--- src/rtl/z80_snoop_pkg.sv ---
// Shared types and default constants for the Z80 framebuffer write snooper.
// The strobe vector is packed {MREQ_n, IORQ_n, WR_n, RFSH_n}.
package z80_snoop_pkg;

    typedef enum logic [1:0] {
        ST_IDLE,
        ST_HOLD,
        ST_WAIT
    } refresh_state_e;

    typedef struct packed {
        logic [15:0] addr;
        logic [7:0]  data;
    } fb_wr_t;

    localparam logic [15:0] DEF_WIN_BASE        = 16'hE000;
    localparam int          DEF_WIN_SIZE_LOG2   = 10;
    localparam int          DEF_FIFO_DEPTH_LOG2 = 3;
    localparam int          DEF_HOLDOFF_CYCLES  = 50000;

    localparam int STB_MREQ = 3;
    localparam int STB_IORQ = 2;
    localparam int STB_WR   = 1;
    localparam int STB_RFSH = 0;

    localparam logic [3:0] STB_IDLE      = 4'b1111;
    // MREQ_n=0, IORQ_n=1, WR_n=0, RFSH_n=1
    localparam logic [3:0] STB_MEM_WRITE = 4'b0101;

endpackage

--- src/rtl/snoop_fifo.sv ---
// Small show-ahead synchronous FIFO; a push into a full FIFO is accepted
// when a pop happens on the same edge.
module snoop_fifo #(
    parameter int WIDTH = 24,
    parameter int AW    = 3
) (
    input  logic             clk,
    input  logic             rst,
    input  logic             push_i,
    input  logic [WIDTH-1:0] data_i,
    input  logic             pop_i,
    output logic [WIDTH-1:0] data_o,
    output logic             valid_o,
    output logic             accept_o
);
    localparam int DEPTH = 1 << AW;

    logic [WIDTH-1:0] mem [DEPTH];
    logic [AW:0]      wr_ptr_q;
    logic [AW:0]      rd_ptr_q;
    logic             empty;
    logic             full;
    logic             pop_ok;

    // Extra pointer bit distinguishes full from empty when the indices match.
    assign empty    = (wr_ptr_q == rd_ptr_q);
    assign full     = (wr_ptr_q[AW] != rd_ptr_q[AW]) &&
                      (wr_ptr_q[AW-1:0] == rd_ptr_q[AW-1:0]);
    assign pop_ok   = pop_i && !empty;
    assign accept_o = push_i && (!full || pop_ok);
    assign valid_o  = !empty;
    assign data_o   = mem[rd_ptr_q[AW-1:0]];

    always_ff @(posedge clk) begin
        if (accept_o) begin
            mem[wr_ptr_q[AW-1:0]] <= data_i;
        end
    end

    always_ff @(posedge clk) begin
        if (rst) begin
            wr_ptr_q <= '0;
            rd_ptr_q <= '0;
        end else begin
            if (accept_o) begin
                wr_ptr_q <= wr_ptr_q + {{AW{1'b0}}, 1'b1};
            end
            if (pop_ok) begin
                rd_ptr_q <= rd_ptr_q + {{AW{1'b0}}, 1'b1};
            end
        end
    end

endmodule

--- src/rtl/z80_write_snoop.sv ---
// Passive Z80 bus monitor: queues CPU writes into the framebuffer window and
// requests an OLED refresh once write activity has settled.
module z80_write_snoop
    import z80_snoop_pkg::*;
#(
    parameter logic [15:0] WIN_BASE        = DEF_WIN_BASE,
    parameter int          WIN_SIZE_LOG2   = DEF_WIN_SIZE_LOG2,
    parameter int          FIFO_DEPTH_LOG2 = DEF_FIFO_DEPTH_LOG2,
    parameter int          HOLDOFF_CYCLES  = DEF_HOLDOFF_CYCLES
) (
    input  logic                     clk,
    input  logic                     rst,
    input  logic                     MREQ_n,
    input  logic                     IORQ_n,
    input  logic                     WR_n,
    input  logic                     RFSH_n,
    input  logic [15:0]              A,
    input  logic [7:0]               D,
    output logic                     fb_wr_valid,
    input  logic                     fb_wr_ready,
    output logic [WIN_SIZE_LOG2-1:0] fb_wr_addr,
    output logic [7:0]               fb_wr_data,
    input  logic                     busy,
    output logic                     refresh,
    output logic                     overflow
);
    localparam int              CW        = $clog2(HOLDOFF_CYCLES + 1);
    localparam logic [CW-1:0]   HOLD_LOAD = CW'(HOLDOFF_CYCLES);
    localparam int              TAG_W     = 16 - WIN_SIZE_LOG2;

    logic [3:0]     stb_s1_q;
    logic [3:0]     stb_s2_q;
    logic           wr_cyc_prev_q;
    logic [1:0]     live_q;
    logic           arm_q;
    logic           arm_d;
    logic [15:0]    a_q;
    logic [7:0]     d_q;
    logic           overflow_q;
    refresh_state_e state_q;
    refresh_state_e state_d;
    logic [CW-1:0]  cnt_q;
    logic [CW-1:0]  cnt_d;

    logic   wr_cyc;
    logic   take;
    logic   in_win;
    logic   push_req;
    logic   push_ok;
    fb_wr_t push_entry;
    fb_wr_t head;
    logic   unused_head_tag;

    always_ff @(posedge clk) begin
        a_q <= A;
        d_q <= D;
    end

    always_ff @(posedge clk) begin
        if (rst) begin
            stb_s1_q      <= STB_IDLE;
            stb_s2_q      <= STB_IDLE;
            wr_cyc_prev_q <= 1'b0;
            live_q        <= 2'b00;
            arm_q         <= 1'b0;
            overflow_q    <= 1'b0;
        end else begin
            stb_s1_q      <= {MREQ_n, IORQ_n, WR_n, RFSH_n};
            stb_s2_q      <= stb_s1_q;
            wr_cyc_prev_q <= wr_cyc;
            live_q        <= {live_q[0], 1'b1};
            arm_q         <= arm_d;
            if (push_req && !push_ok) begin
                overflow_q <= 1'b1;
            end
        end
    end

    assign wr_cyc   = (stb_s2_q == STB_MEM_WRITE);
    assign take     = wr_cyc && wr_cyc_prev_q && arm_q;
    assign in_win   = (a_q[15:WIN_SIZE_LOG2] == WIN_BASE[15:WIN_SIZE_LOG2]);
    assign push_req = take && in_win;

    // The synchronizer's reset value is not a real bus sample, so arming waits
    // until s2 holds live data; a write spanning reset release is never taken.
    always_comb begin
        arm_d = arm_q;
        if (take) begin
            arm_d = 1'b0;
        end else if (live_q[1] && stb_s2_q[STB_WR]) begin
            arm_d = 1'b1;
        end
    end

    assign push_entry.addr = {{TAG_W{1'b0}}, a_q[WIN_SIZE_LOG2-1:0]};
    assign push_entry.data = d_q;

    snoop_fifo #(
        .WIDTH ($bits(fb_wr_t)),
        .AW    (FIFO_DEPTH_LOG2)
    ) u_fifo (
        .clk      (clk),
        .rst      (rst),
        .push_i   (push_req),
        .data_i   (push_entry),
        .pop_i    (fb_wr_ready),
        .data_o   (head),
        .valid_o  (fb_wr_valid),
        .accept_o (push_ok)
    );

    assign fb_wr_addr      = fb_wr_valid ? head.addr[WIN_SIZE_LOG2-1:0] : '0;
    assign fb_wr_data      = fb_wr_valid ? head.data : 8'h00;
    assign unused_head_tag = |head.addr[15:WIN_SIZE_LOG2];
    assign overflow        = overflow_q;

    always_ff @(posedge clk) begin
        if (rst) begin
            state_q <= ST_IDLE;
            cnt_q   <= '0;
        end else begin
            state_q <= state_d;
            cnt_q   <= cnt_d;
        end
    end

    // A new push always restarts the hold-off, whatever state we are in.
    always_comb begin
        state_d = state_q;
        cnt_d   = cnt_q;
        refresh = 1'b0;
        if (push_ok) begin
            state_d = ST_HOLD;
            cnt_d   = HOLD_LOAD;
        end else begin
            case (state_q)
                ST_HOLD: begin
                    if (cnt_q == '0) begin
                        state_d = ST_WAIT;
                    end else begin
                        cnt_d = cnt_q - CW'(1);
                    end
                end
                ST_WAIT: begin
                    if (!busy && !fb_wr_valid) begin
                        refresh = 1'b1;
                        state_d = ST_IDLE;
                    end
                end
                default: ;
            endcase
        end
    end

endmodule

--- config.mk ---
export PLATFORM = asap7
export DESIGN_NAME = z80_write_snoop
export DESIGN_NICKNAME = d
export VERILOG_FILES = /design/src/rtl/z80_snoop_pkg.sv /design/src/rtl/snoop_fifo.sv /design/src/rtl/z80_write_snoop.sv
export SDC_FILE = /design/constraint.sdc
export NUM_CORES = 1
export LEC_CHECK = 0
export CORE_AREA = 1 1 20.6 20.8
export CORNER = TC
export CTS_CLUSTER_DIAMETER = 5
export CTS_CLUSTER_SIZE = 12
export DETAILED_ROUTE_END_ITERATION = 10
export DIE_AREA = 0 0 21.6 21.8
export DONT_BUFFER_PORTS = 1
export PLACE_DENSITY = 0.56
export SYNTH_ARGS = -nofsm -noshare
export SYNTH_HDL_FRONTEND = slang
export SYNTH_SLANG_ARGS = --single-unit
--- constraint.sdc ---
# times in ps, capacitances in fF
create_clock -name clk -period 690 [get_ports clk]
set_input_delay 172.5 -clock clk [delete_from_list [all_inputs] [get_ports clk]]
set_output_delay 172.5 -clock clk [all_outputs]
set_load 1 [all_outputs]
# Word-level counts from Yosys, hierarchy flattened
# Memory sizes are Yosys's and may differ from the RTL's. A register that Yosys moved wholly into a read port is not among the register bits.
# Cells that the tools add are included.
classes:
  addsub: 3
  n_eq_ne: 12
  muxes: 17
  bitwise_logic: 1
  n_reduce_logical: 24
op_table:
  columns: ["op", "n"]
  rows:
  - ["2-to-1 mux 16 bit", 3]
  - ["logical NOT 16 bit", 1]
  - ["subtractor 16 x 1 -> 16 bit (second input constant)", 1]
  - ["2-to-1 mux 10 bit", 1]
  - ["logical AND 1 bit", 9]
  - ["adder 4 x 1 -> 4 bit (second input constant)", 2]
  - ["2-to-1 mux 8 bit", 1]
  - ["2-to-1 mux 1 bit", 7]
  - ["equality test 6 bit (second input constant)", 1]
  - ["2-to-1 mux 3 bit", 2]
  - ["inequality test 2 bit (second input constant)", 3]
  - ["inequality test 3 bit (second input constant)", 2]
  - ["AND reduction 3 bit", 2]
  - ["equality test 4 x 3 -> 1 bit (second input constant)", 1]
  - ["equality test 4 bit", 1]
  - ["logical NOT 1 bit", 4]
  - ["2-to-1 mux 2 bit", 2]
  - ["case mux 2 bit (2 select lines)", 1]
  - ["AND reduction 2 bit", 2]
  - ["nonzero test 2 bit", 2]
  - ["OR reduction 2 bit", 2]
  - ["equality test 3 bit", 1]
  - ["nonzero test 3 bit", 1]
  - ["equality test 2 x 1 -> 1 bit (second input constant)", 1]
  - ["other kinds (4)", 4]
totals:
  register_bits: 63
  mem_bits_rw: 144
  input_bits: 32
  output_inout_bits: 21
  elab_cells: 73
  mem_count: 1
memory_table:
  columns: ["name", "depth", "width", "rd", "rd_ports_with_merged_regs", "write_ports", "line", "source"]
  rows:
  - ["u_fifo.mem", 8, 18, 1, 1, 1, "snoop_fifo.sv:18", "logic [WIDTH-1:0] mem [DEPTH];"]

# Depth between registers and ports, before layout
# Gate-level depths: netlist of run 1.
depth:
  word_depth: 7
  mapped_depth: 7
  depth_no_buf: 5

# Modules after synthesis
# A second synthesis of run 1 with hierarchy kept.
hier_totals:
  cells_unflattened: 1216
  area_unflattened_um2: 165.527
modules_own_cells:
  columns: ["mod", "instances", "cells_each", "area_per_inst_um2", "seq_area_each_um2"]
  rows:
  - ["snoop_fifo", 1, 989, 133.772, 59.195]
  - ["z80_write_snoop", 1, 227, 31.755, 16.038]

# Worst setup path after synthesis of run 1
# No wires, ideal clock.
synth_path:
  path_kind: "input-to-output"
  startpoint: "input fb_wr_ready"
  endpoint: "output refresh"
  t_arrival_ps: 318.0
  required_ps: 517.5
  path_slack_ps: 199.5
  cell_stages: 5
  n_path_buf: 1
  cell_sequence: "INVx1 -> AND5x2 -> BUFx3 -> OR3x1 -> AND5x1"
synth_between:
  elab_chain_len: 4
synth_rtl:
  columns: ["element", "line", "source"]
  rows:
  - ["start: declaration", "z80_write_snoop.sv:20", "input logic fb_wr_ready,"]
  - ["logical AND 1 bit", "snoop_fifo.sv:29", "assign pop_ok = pop_i && !empty;"]
  - ["logical OR 1 bit", "snoop_fifo.sv:30", "assign accept_o = push_i && (!full || pop_ok);"]
  - ["logical AND 1 bit", "snoop_fifo.sv:30", null]
  - ["2-to-1 mux 1 bit", "z80_write_snoop.sv:132", "if (push_ok) begin"]
  - ["end: declaration", "z80_write_snoop.sv:24", "output logic refresh,"]
# Every way passes these cells.

# Worst setup path in the final report of run 1
layout_path:
  startpoint: "register u_fifo.wr_ptr_q[1]"
  endpoint: "output fb_wr_addr[5]"
layout_between:
  elab_chain_len: 2
layout_rtl:
  columns: ["element", "line", "source"]
  rows:
  - ["start: declaration", "snoop_fifo.sv:19", "logic [AW:0] wr_ptr_q;"]
  - ["start signal: assignment", "snoop_fifo.sv:46", "wr_ptr_q <= wr_ptr_q + {{AW{1'b0}}, 1'b1};"]
  - ["equality test 4 bit", "snoop_fifo.sv:26", "assign empty = (wr_ptr_q == rd_ptr_q);"]
  - ["2-to-1 mux 10 bit", "z80_write_snoop.sv:112", "assign fb_wr_addr = fb_wr_valid ? head.addr[WIN_SIZE_LOG2-1:0] : '0;"]
  - ["end: declaration", "z80_write_snoop.sv:21", "output logic [WIN_SIZE_LOG2-1:0] fb_wr_addr,"]
# Every way passes these cells.

==> flow_summary.toml, run 1 <==
[outcome]
outcome = "complete, no violations"

[critical_path]
worstPathCellList = "XNOR2x2 > AND4x1 > INVx1 > AND3x1"
crit_path_end_kind = "output port"
cp_max_fo = 24
critPathLaunchType = "flip-flop"
critPathKind = "reg2out"
cp_slowest_cell = "DFFHQNx1"
cp_data_required_time_ps = 518
cp.arrival_ps = 434
r2r_slack_ps = 270
critical-path-max-stage-delay_ps = 98
crit_family = "flip-flops"
path_buf_inv = 1

[final_layout]
finalInstanceArea_um2 = 156
area_growth_pct = 5.18
final_cell_mix = "209 x DFFHQNx1, 196 x INVx1, 160 x OA21x2"
drive_gt1_frac = 0.294
instances_no_fill = 1277
layout_commonest_cell = "DFFHQNx1"
antenna_cells = 0
fill_cells = 1820
nets = 1137

[cts]
cts_tree = "built"
cts_hold_buf = 0
insertion_delay_ps = 97
clockBufferDepth = 3
clock-sinks = 210
cts_buffers = 36
cts_setup_buffers = 0
cts_max_level = 2
cts.clk_slew.worst_paths_ps = 14
cts_resized = 0
root_buffer = "BUFx4"

[floorplan]
dieArea_um2 = 471
start_util = 0.384
rows = 73
core-area_um2 = 385
die_h_um = 21.8
die_w_um = 21.6
io_pins = 53

[global_routing]
grt.m4_usage = 0.0277
grt_use_total = 0.0915
grt_max_degree = 149
use_m2 = 0.233
overflow = 0
grt_pass1_vias = 9455
use_m3 = 0.169
grt_pass1_wl_um = 5400
top_usage_layer = "M2"

[synthesis]
synth_area_leader_cell = "DFFHQNx1"
synthTopCellsByArea = "DFFHQNx1 41%, OR5x1 12%, OA21x2 11%"
yosys_warnings = 1
syn_area_um2 = 148
synth.top_cell.area_share = 0.413
synth_seq_cells = 210
synth_cell_types = 29
avgSynthCellArea_um2 = 0.127
synth.net_count = 1202
syn_inst = 1170
ys_seq_area_frac = 0.413

[place]
place_hpwl_um = 1930
port_buffers = 0
dpl.cell_count = 1213
place_area_um2 = 145
place.gp.congestion = 0.543

[timing]
relSlewSlack = 0.193
skew_ps = 7.60
worstMarginPinSlew_ps = 258
slew_violations = 0
period_needed_ps = 607
tns_ps = 0
grt_setup_unrepaired = "false"
setup_viol = 0
period_share = 0.879
hold_viol = 0
fmax_mhz = 1650

[power]
vdd_drop_max_uv = 1320
leakage_uw = 0.157
power.density_nw_per_um2 = 5310
fin_total_pwr_uw = 827

[routing]
drc_errors = 0
via_count = 10800
firstDrtPassIters = 4
via_per_inst = 8.42
dr.first_iter.drc_count = 266
routedWlPerCell_um = 2.86
wl_um = 3660
postRouteAntennaNets = 0

[run]
drv_cap = 0

[hold_path]
hold_path_class = "reg2reg"
==> sequential cells by signal (all words and copies together), names as in the netlist, named ones only <==
signal           cells
a_q                 16
arm_q                1
cnt_q               16
d_q                  8
live_q               2
overflow             1
state_q              2
stb_s1_q             4
stb_s2_q             4
u_fifo.mem         144
u_fifo.rd_ptr_q      4
u_fifo.wr_ptr_q      4
wr_cyc_prev_q        1
==> through the flow <==
| step | setup WS, ps | hold WS [ps] | utilization |
|---|---|---|---|
| 3_3_place_gp | 195 | 46.0 | 0.376 |
| 3_5_place_dp | 187 | 46.4 | 0.376 |
| 5_1_grt | 62.9 | 47.5 | 0.404 |
| 2_1_floorplan | 199 | 45.7 | - |
| 6_report | 83.3 | 46.6 | 0.404 |
| 4_1_cts | 80.7 | 46.9 | 0.404 |
==> synth_stat cells <==
master	n
OAI22x1	1
OA21x2	160
AND5x2	5
BUFx3	3
NOR2x1	12
NAND3x1	2
AOI211x1	2
BUFx6f	7
OR3x1	50
INVx1	196
AND3x1	36
OAI21x1	4
XNOR2x2	4
OA31x2	3
AND2x2	6
BUFx2	99
DFFHQNx1	210
XOR2x2	4
NAND2x1	86
AND4x1	12
OA211x2	73
AO21x1	11
AND5x1	11
OR4x1	8
AO22x1	2
OR5x1	152
OR2x2	5
AOI21x1	4
AO31x2	2
==> worst paths after layout <==
check,start,endpoint,depth (start not counted)
max,u_fifo.wr_ptr_q[1]$_SDFFE_PP0P_,fb_wr_addr[5],4
min,live_q[0]$_DFF_P_,live_q[1]$_SDFF_PP0_,1
max reg2reg,u_fifo.wr_ptr_q[1]$_SDFFE_PP0P_,u_fifo.mem[0][2]$_DFFE_PP_,4
min reg2reg,live_q[0]$_DFF_P_,live_q[1]$_SDFF_PP0_,1
==> layer usage <==
layer  vias to the layer above  share of wire  wire length (um)
M1                        4076              -                 -
M2                        6016           0.43              1570
M3                         587           0.46              1680
M4                          73          0.090               330
M5                           0          0.020                72
M6                           0              0                 0
M7                           -              0                 0
==> where the power goes <==
group          switching (uW)  total, uW  internal [uW]
clock network             165        454            290
logic                    6.48       8.28           1.70
registers                1.64        365            363
total                     173        827            654
==> worst reg2reg max path, stage by stage (launching register included) <==
cell and delay, ps:
DFFHQNx1 94, XOR2x2 51, OR5x1 63, AND5x1 135, OA21x2 61
==> cells by family (layout without fill, tap and decap cells) <==
kind of cell,count (synthesis),in the layout,share of synthesized area
and+or+nand+nor,385,385,0.269
buffers and inverters,305,266,0.115
AOI/OAI and AO/OA,262,262,0.193
DFF,210,210,0.413
xor gates and xnor gates,8,8,0.00866
==> final cells by class <==
type / count / area [um^2] / area share
clock inverter: 12 / 1.31 / 0.00842
clock buffer: 52 / 9.75 / 0.0626
sequential: 210 / 61.3 / 0.393
timing repair buffer: 6 / 0.816 / 0.00524
inverter: 196 / 8.57 / 0.0550
tap: 146 / 4.26 / 0.0273
multi-input combinational: 655 / 69.8 / 0.448
Power figures use the tool's default switching activity.
==> run 2: changes to the inputs <==
--- a/config.mk
+++ b/config.mk
@@ -5,14 +5,15 @@
 export SDC_FILE = /design/constraint.sdc
 export NUM_CORES = 1
 export LEC_CHECK = 0
-export CORE_AREA = 1 1 20.6 20.8
+export CORE_AREA = 1 1 16.9 17.1
 export CORNER = TC
 export CTS_CLUSTER_DIAMETER = 5
 export CTS_CLUSTER_SIZE = 12
 export DETAILED_ROUTE_END_ITERATION = 10
-export DIE_AREA = 0 0 21.6 21.8
+export DIE_AREA = 0 0 17.9 18.1
 export DONT_BUFFER_PORTS = 1
-export PLACE_DENSITY = 0.56
+export PLACE_DENSITY = 0.78
+export SKIP_CTS_REPAIR_TIMING = 1
 export SYNTH_ARGS = -nofsm -noshare
 export SYNTH_HDL_FRONTEND = slang
 export SYNTH_SLANG_ARGS = --single-unit
==> run 2 against run 1 <==
The flow now finishes with violations (max-slew violations). Design area down 1.8%. First-iteration DRC count up 24%. Clock-buffer cell count down 7. Final cell count down 2.9%. Via count up 1.4%. Clock power down 20%. Hold slack worse by 0.46 ps. Largest cell class unchanged. Highest routed layer unchanged.
==> flow_summary.toml, run 2 (synthesis gave the netlist of run 1 again) <==
[timing]
worstMarginPinSlew_ps = 356
hold_viol = 0
hold_slack_ps = 46.1
period_share = 0.891
fmax_mhz = 1630
slew_violations = 79
tns_ps = 0
skew_ps = 10.5
period_needed_ps = 615
grt_setup_unrepaired = "false"
setup_viol = 0
relSlewSlack = -0.112
worst_slack_ps = 75.2

[critical_path]
cp_slowest_cell = "DFFHQNx1"
critPathLaunchType = "flip-flop"
crit_path_end_kind = "output port"
worstPathCellList = "XNOR2x2 > AND4x1 > INVx1 > AND3x1"
crit_family = "flip-flops"
cp.arrival_ps = 442
cp_max_fo = 24
critical-path-max-stage-delay_ps = 97
cp_data_required_time_ps = 518
path_buf_inv = 1
critPathKind = "reg2out"
r2r_slack_ps = 232

[outcome]
violations = "max-slew violations"
outcome = "finished, violations left"

[final_layout]
final_cell_mix = "209 x DFFHQNx1, 196 x INVx1, 160 x OA21x2"
fill_cells = 1229
multi_input_area_um2 = 69.8
drive_gt1_frac = 0.289
antenna_cells = 0
instances_no_fill = 1240
area_growth_pct = 3.33
layout_commonest_cell = "DFFHQNx1"
largest_reg_flops = 144
regArea_um2 = 61.3
nets = 1132

[power]
leakage_uw = 0.153
power.density_nw_per_um2 = 4820
fin_total_pwr_uw = 737
vdd_drop_max_uv = 2200

[cts]
clock-sinks = 210
insertion_delay_ps = 103
clockBufferDepth = 3
cts_max_level = 1
root_buffer = "BUFx4"
cts.clk_slew.worst_paths_ps = 17
cts_buffers = 30
cts_tree = "built"

[routing]
via_per_inst = 8.79
firstDrtPassIters = 4
drc_errors = 0
dr.first_iter.drc_count = 331
postRouteAntennaNets = 0
wl_um = 3240
routedWlPerCell_um = 2.61
via_count = 10900

[floorplan]
die_w_um = 17.9
core-area_um2 = 252
die_h_um = 18.1
io_pins = 53
rows = 59
start_util = 0.588
dieArea_um2 = 324

[global_routing]
top_usage_layer = "M2"
overflow = 0
grt.m4_usage = 0.0323
use_m3 = 0.228
grt_pass1_wl_um = 4990
grt_pass1_vias = 9500
use_m2 = 0.295
grt_max_degree = 149
grt_use_total = 0.117

[place]
dpl.cell_count = 1186
place.gp.congestion = 0.551
place_hpwl_um = 1760
port_buffers = 0
dp_slack_ps = 185

[run]
drv_cap = 0

[hold_path]
hold_path_class = "reg2reg"
## run 2: metal layers
metal / wire (um) / share of wire
M2: 1180 / 0.36
M5: 67 / 0.021
M7: 0 / 0
M6: 0 / 0
M4: 478 / 0.15
M3: 1510 / 0.47
## run 2: stage by stage
step | util | cell area [um^2]
finish | 0.607 | 153
global placement | 0.571 | 144
global route | 0.607 | 153
detailed placement | 0.571 | 144
CTS | 0.607 | 153
floorplan | - | 148
## run 2: where the power goes
part           total, uW  internal, uW  switching [uW]
logic               7.94          1.70            6.14
registers            364           362            1.69
clock network        365           214             151
total                737           578             159
## run 2: layout make-up
type	instances	area share
tap	118	0.0225
clock buffer	45	0.0490
clock inverter	9	0.0102
sequential	210	0.400
timing repair buffer	7	0.00591
multi-input combinational	655	0.456
inverter	196	0.0560
## run 2: path summary, 6_finish.rpt
check,endpoint,cells after the start,start
max,fb_wr_addr[6],4,u_fifo.wr_ptr_q[1]$_SDFFE_PP0P_
min,stb_s2_q[1]$_SDFF_PP1_,1,stb_s1_q[1]$_SDFF_PP1_
max reg2reg,cnt_q[10]$_SDFFE_PP0P_,5,u_fifo.wr_ptr_q[1]$_SDFFE_PP0P_
min reg2reg,stb_s2_q[1]$_SDFF_PP1_,1,stb_s1_q[1]$_SDFF_PP1_
==> run 3: changes to the inputs <==
--- a/config.mk
+++ b/config.mk
@@ -5,14 +5,14 @@
 export SDC_FILE = /design/constraint.sdc
 export NUM_CORES = 1
 export LEC_CHECK = 0
-export CORE_AREA = 1 1 16.9 17.1
+export CORE_AREA = 1 1 23.4 23.6
 export CORNER = TC
 export CTS_CLUSTER_DIAMETER = 5
 export CTS_CLUSTER_SIZE = 12
 export DETAILED_ROUTE_END_ITERATION = 10
-export DIE_AREA = 0 0 17.9 18.1
+export DIE_AREA = 0 0 24.4 24.6
 export DONT_BUFFER_PORTS = 1
-export PLACE_DENSITY = 0.78
+export PLACE_DENSITY = 0.47
 export SKIP_CTS_REPAIR_TIMING = 1
 export SYNTH_ARGS = -nofsm -noshare
 export SYNTH_HDL_FRONTEND = slang
==> run 3 against run 2 <==
The flow now finishes without violations. Clock power increased by 100%. Global-route usage decreased by 3.9 points. Die area increased by 85%. Total power rose by 52%. Worst setup slack gained 20 ps. Wire length increased by 23%. Via count fell by 0.79%. Critical path type unchanged. Largest power group unchanged.
==> flow_summary.toml, run 3 (synthesis gave the netlist of run 1 again) <==
[place]
dpl.cell_count = 1235
port_buffers = 0
place.gp.congestion = 0.532
place_hpwl_um = 2100
place_area_um2 = 145

[timing]
fmax_mhz = 1680
skew_ps = 8.92
hold_viol = 0
period_share = 0.862
slew_violations = 0
worstMarginPinSlew_ps = 301
setup_viol = 0
grt_setup_unrepaired = "false"
relSlewSlack = 0.0584
period_needed_ps = 595
tns_ps = 0

[critical_path]
critical-path-max-stage-delay_ps = 96
cp.arrival_ps = 422
critPathKind = "reg2out"
cp_data_required_time_ps = 518
worstPathCellList = "XNOR2x2 > AND4x1 > INVx1 > AND3x1"
cp_slowest_cell = "DFFHQNx1"
crit_path_end_kind = "output port"
critPathLaunchType = "flip-flop"
cp_max_fo = 24

[hold_path]
hold_path_class = "reg2reg"

[final_layout]
layout_commonest_cell = "DFFHQNx1"
finalInstanceArea_um2 = 164
final_cell_mix = "209 x DFFHQNx1, 196 x INVx1, 160 x OA21x2"
nets = 1140
antenna_cells = 0
instances_no_fill = 1302
largest_reg_flops = 144
utilization = 0.327
area_growth_pct = 10.6
drive_gt1_frac = 0.298

[routing]
postRouteAntennaNets = 0
routedWlPerCell_um = 3.07
drc_errors = 0
wl_um = 3990
firstDrtPassIters = 4
dr.first_iter.drc_count = 221
via_count = 10800
via_per_inst = 8.31

[cts]
clockBufferDepth = 3
cts_tree = "built"
cts_buffers = 37
insertion_delay_ps = 91
cts.clk_slew.worst_paths_ps = 12
cts_max_level = 2
clock-sinks = 210
root_buffer = "BUFx8"

[floorplan]
start_util = 0.296
die_w_um = 24.4
dieArea_um2 = 600
core-area_um2 = 501
rows = 83
die_h_um = 24.6
io_pins = 53

[power]
vdd_drop_max_uv = 1850
power.density_nw_per_um2 = 6840
fin_total_pwr_uw = 1120
leakage_uw = 0.170

[global_routing]
grt_max_degree = 149
grt_pass1_vias = 9492
grt_use_total = 0.0783
grt_pass1_wl_um = 5770
overflow = 0

[run]
drv_cap = 0

[outcome]
outcome = "complete, no violations"
run 3: cell types whose count changed in the layout (fill, tap and decap cells not counted), moves of 2 or more:
cell / change
INVx5: -2
BUFx24: +8
BUFx16f: +34
BUFx4f: -3
BUFx8: -22
BUFx4: -3
run 3: stage by stage:
step	setup slack, ps	hold slack (ps)
after floorplan	199	45.7
after global placement	196	46.0
after detailed placement	190	46.0
after CTS	92.0	45.0
after global routing	69.6	43.8
final	95.0	44.1
run 3: path summary, 6_finish.rpt:
path                                                 startpoint                         end  slack, ps  cells past startpoint
worst min-delay path                          live_q[0]$_DFF_P_        live_q[1]$_SDFF_PP0_         44                      1
worst max register to register  u_fifo.wr_ptr_q[1]$_SDFFE_PP0P_  u_fifo.mem[1][1]$_DFFE_PP_        278                      4
worst min register to register                live_q[0]$_DFF_P_        live_q[1]$_SDFF_PP0_         44                      1
worst max-delay path            u_fifo.wr_ptr_q[1]$_SDFFE_PP0P_               fb_wr_data[1]         95                      4
run 3: worst max-delay path, delay by kind of cell, from the launching register on:
kind                   cells  cell delay [ps]
flip-flops                 1               96
AND/OR/NAND/NOR            2               80
XOR/XNOR                   1               54
buffers and inverters      1               88
run 3: layer usage:
metal  vias to the layer above  wire length [um]  track usage
M1                        4084                 -            -
M2                        6077              1730        0.199
M3                         567              1770        0.139
M4                          88               402       0.0291
M5                           0                95       0.0183
M6                           0                 0            0
M7                           -                 0            0
run 3: power breakdown:
group / internal, uW / leakage [uW] / switching, uW
clock network: 536 / 0.0281 / 208
registers: 366 / 0.0463 / 1.51
logic: 1.70 / 0.0960 / 6.31
total: 904 / 0.170 / 215
run 3: final cells by class:
class                           count  area, um^2
Clock buffer                       59        17.3
Clock inverter                      8        1.02
Fill cell                        2176         337
Inverter                          196        8.57
Multi-Input combinational cell    655        69.8
Sequential cell                   210        61.3
Tap cell                          166        4.84
Timing Repair Buffer                8       0.991
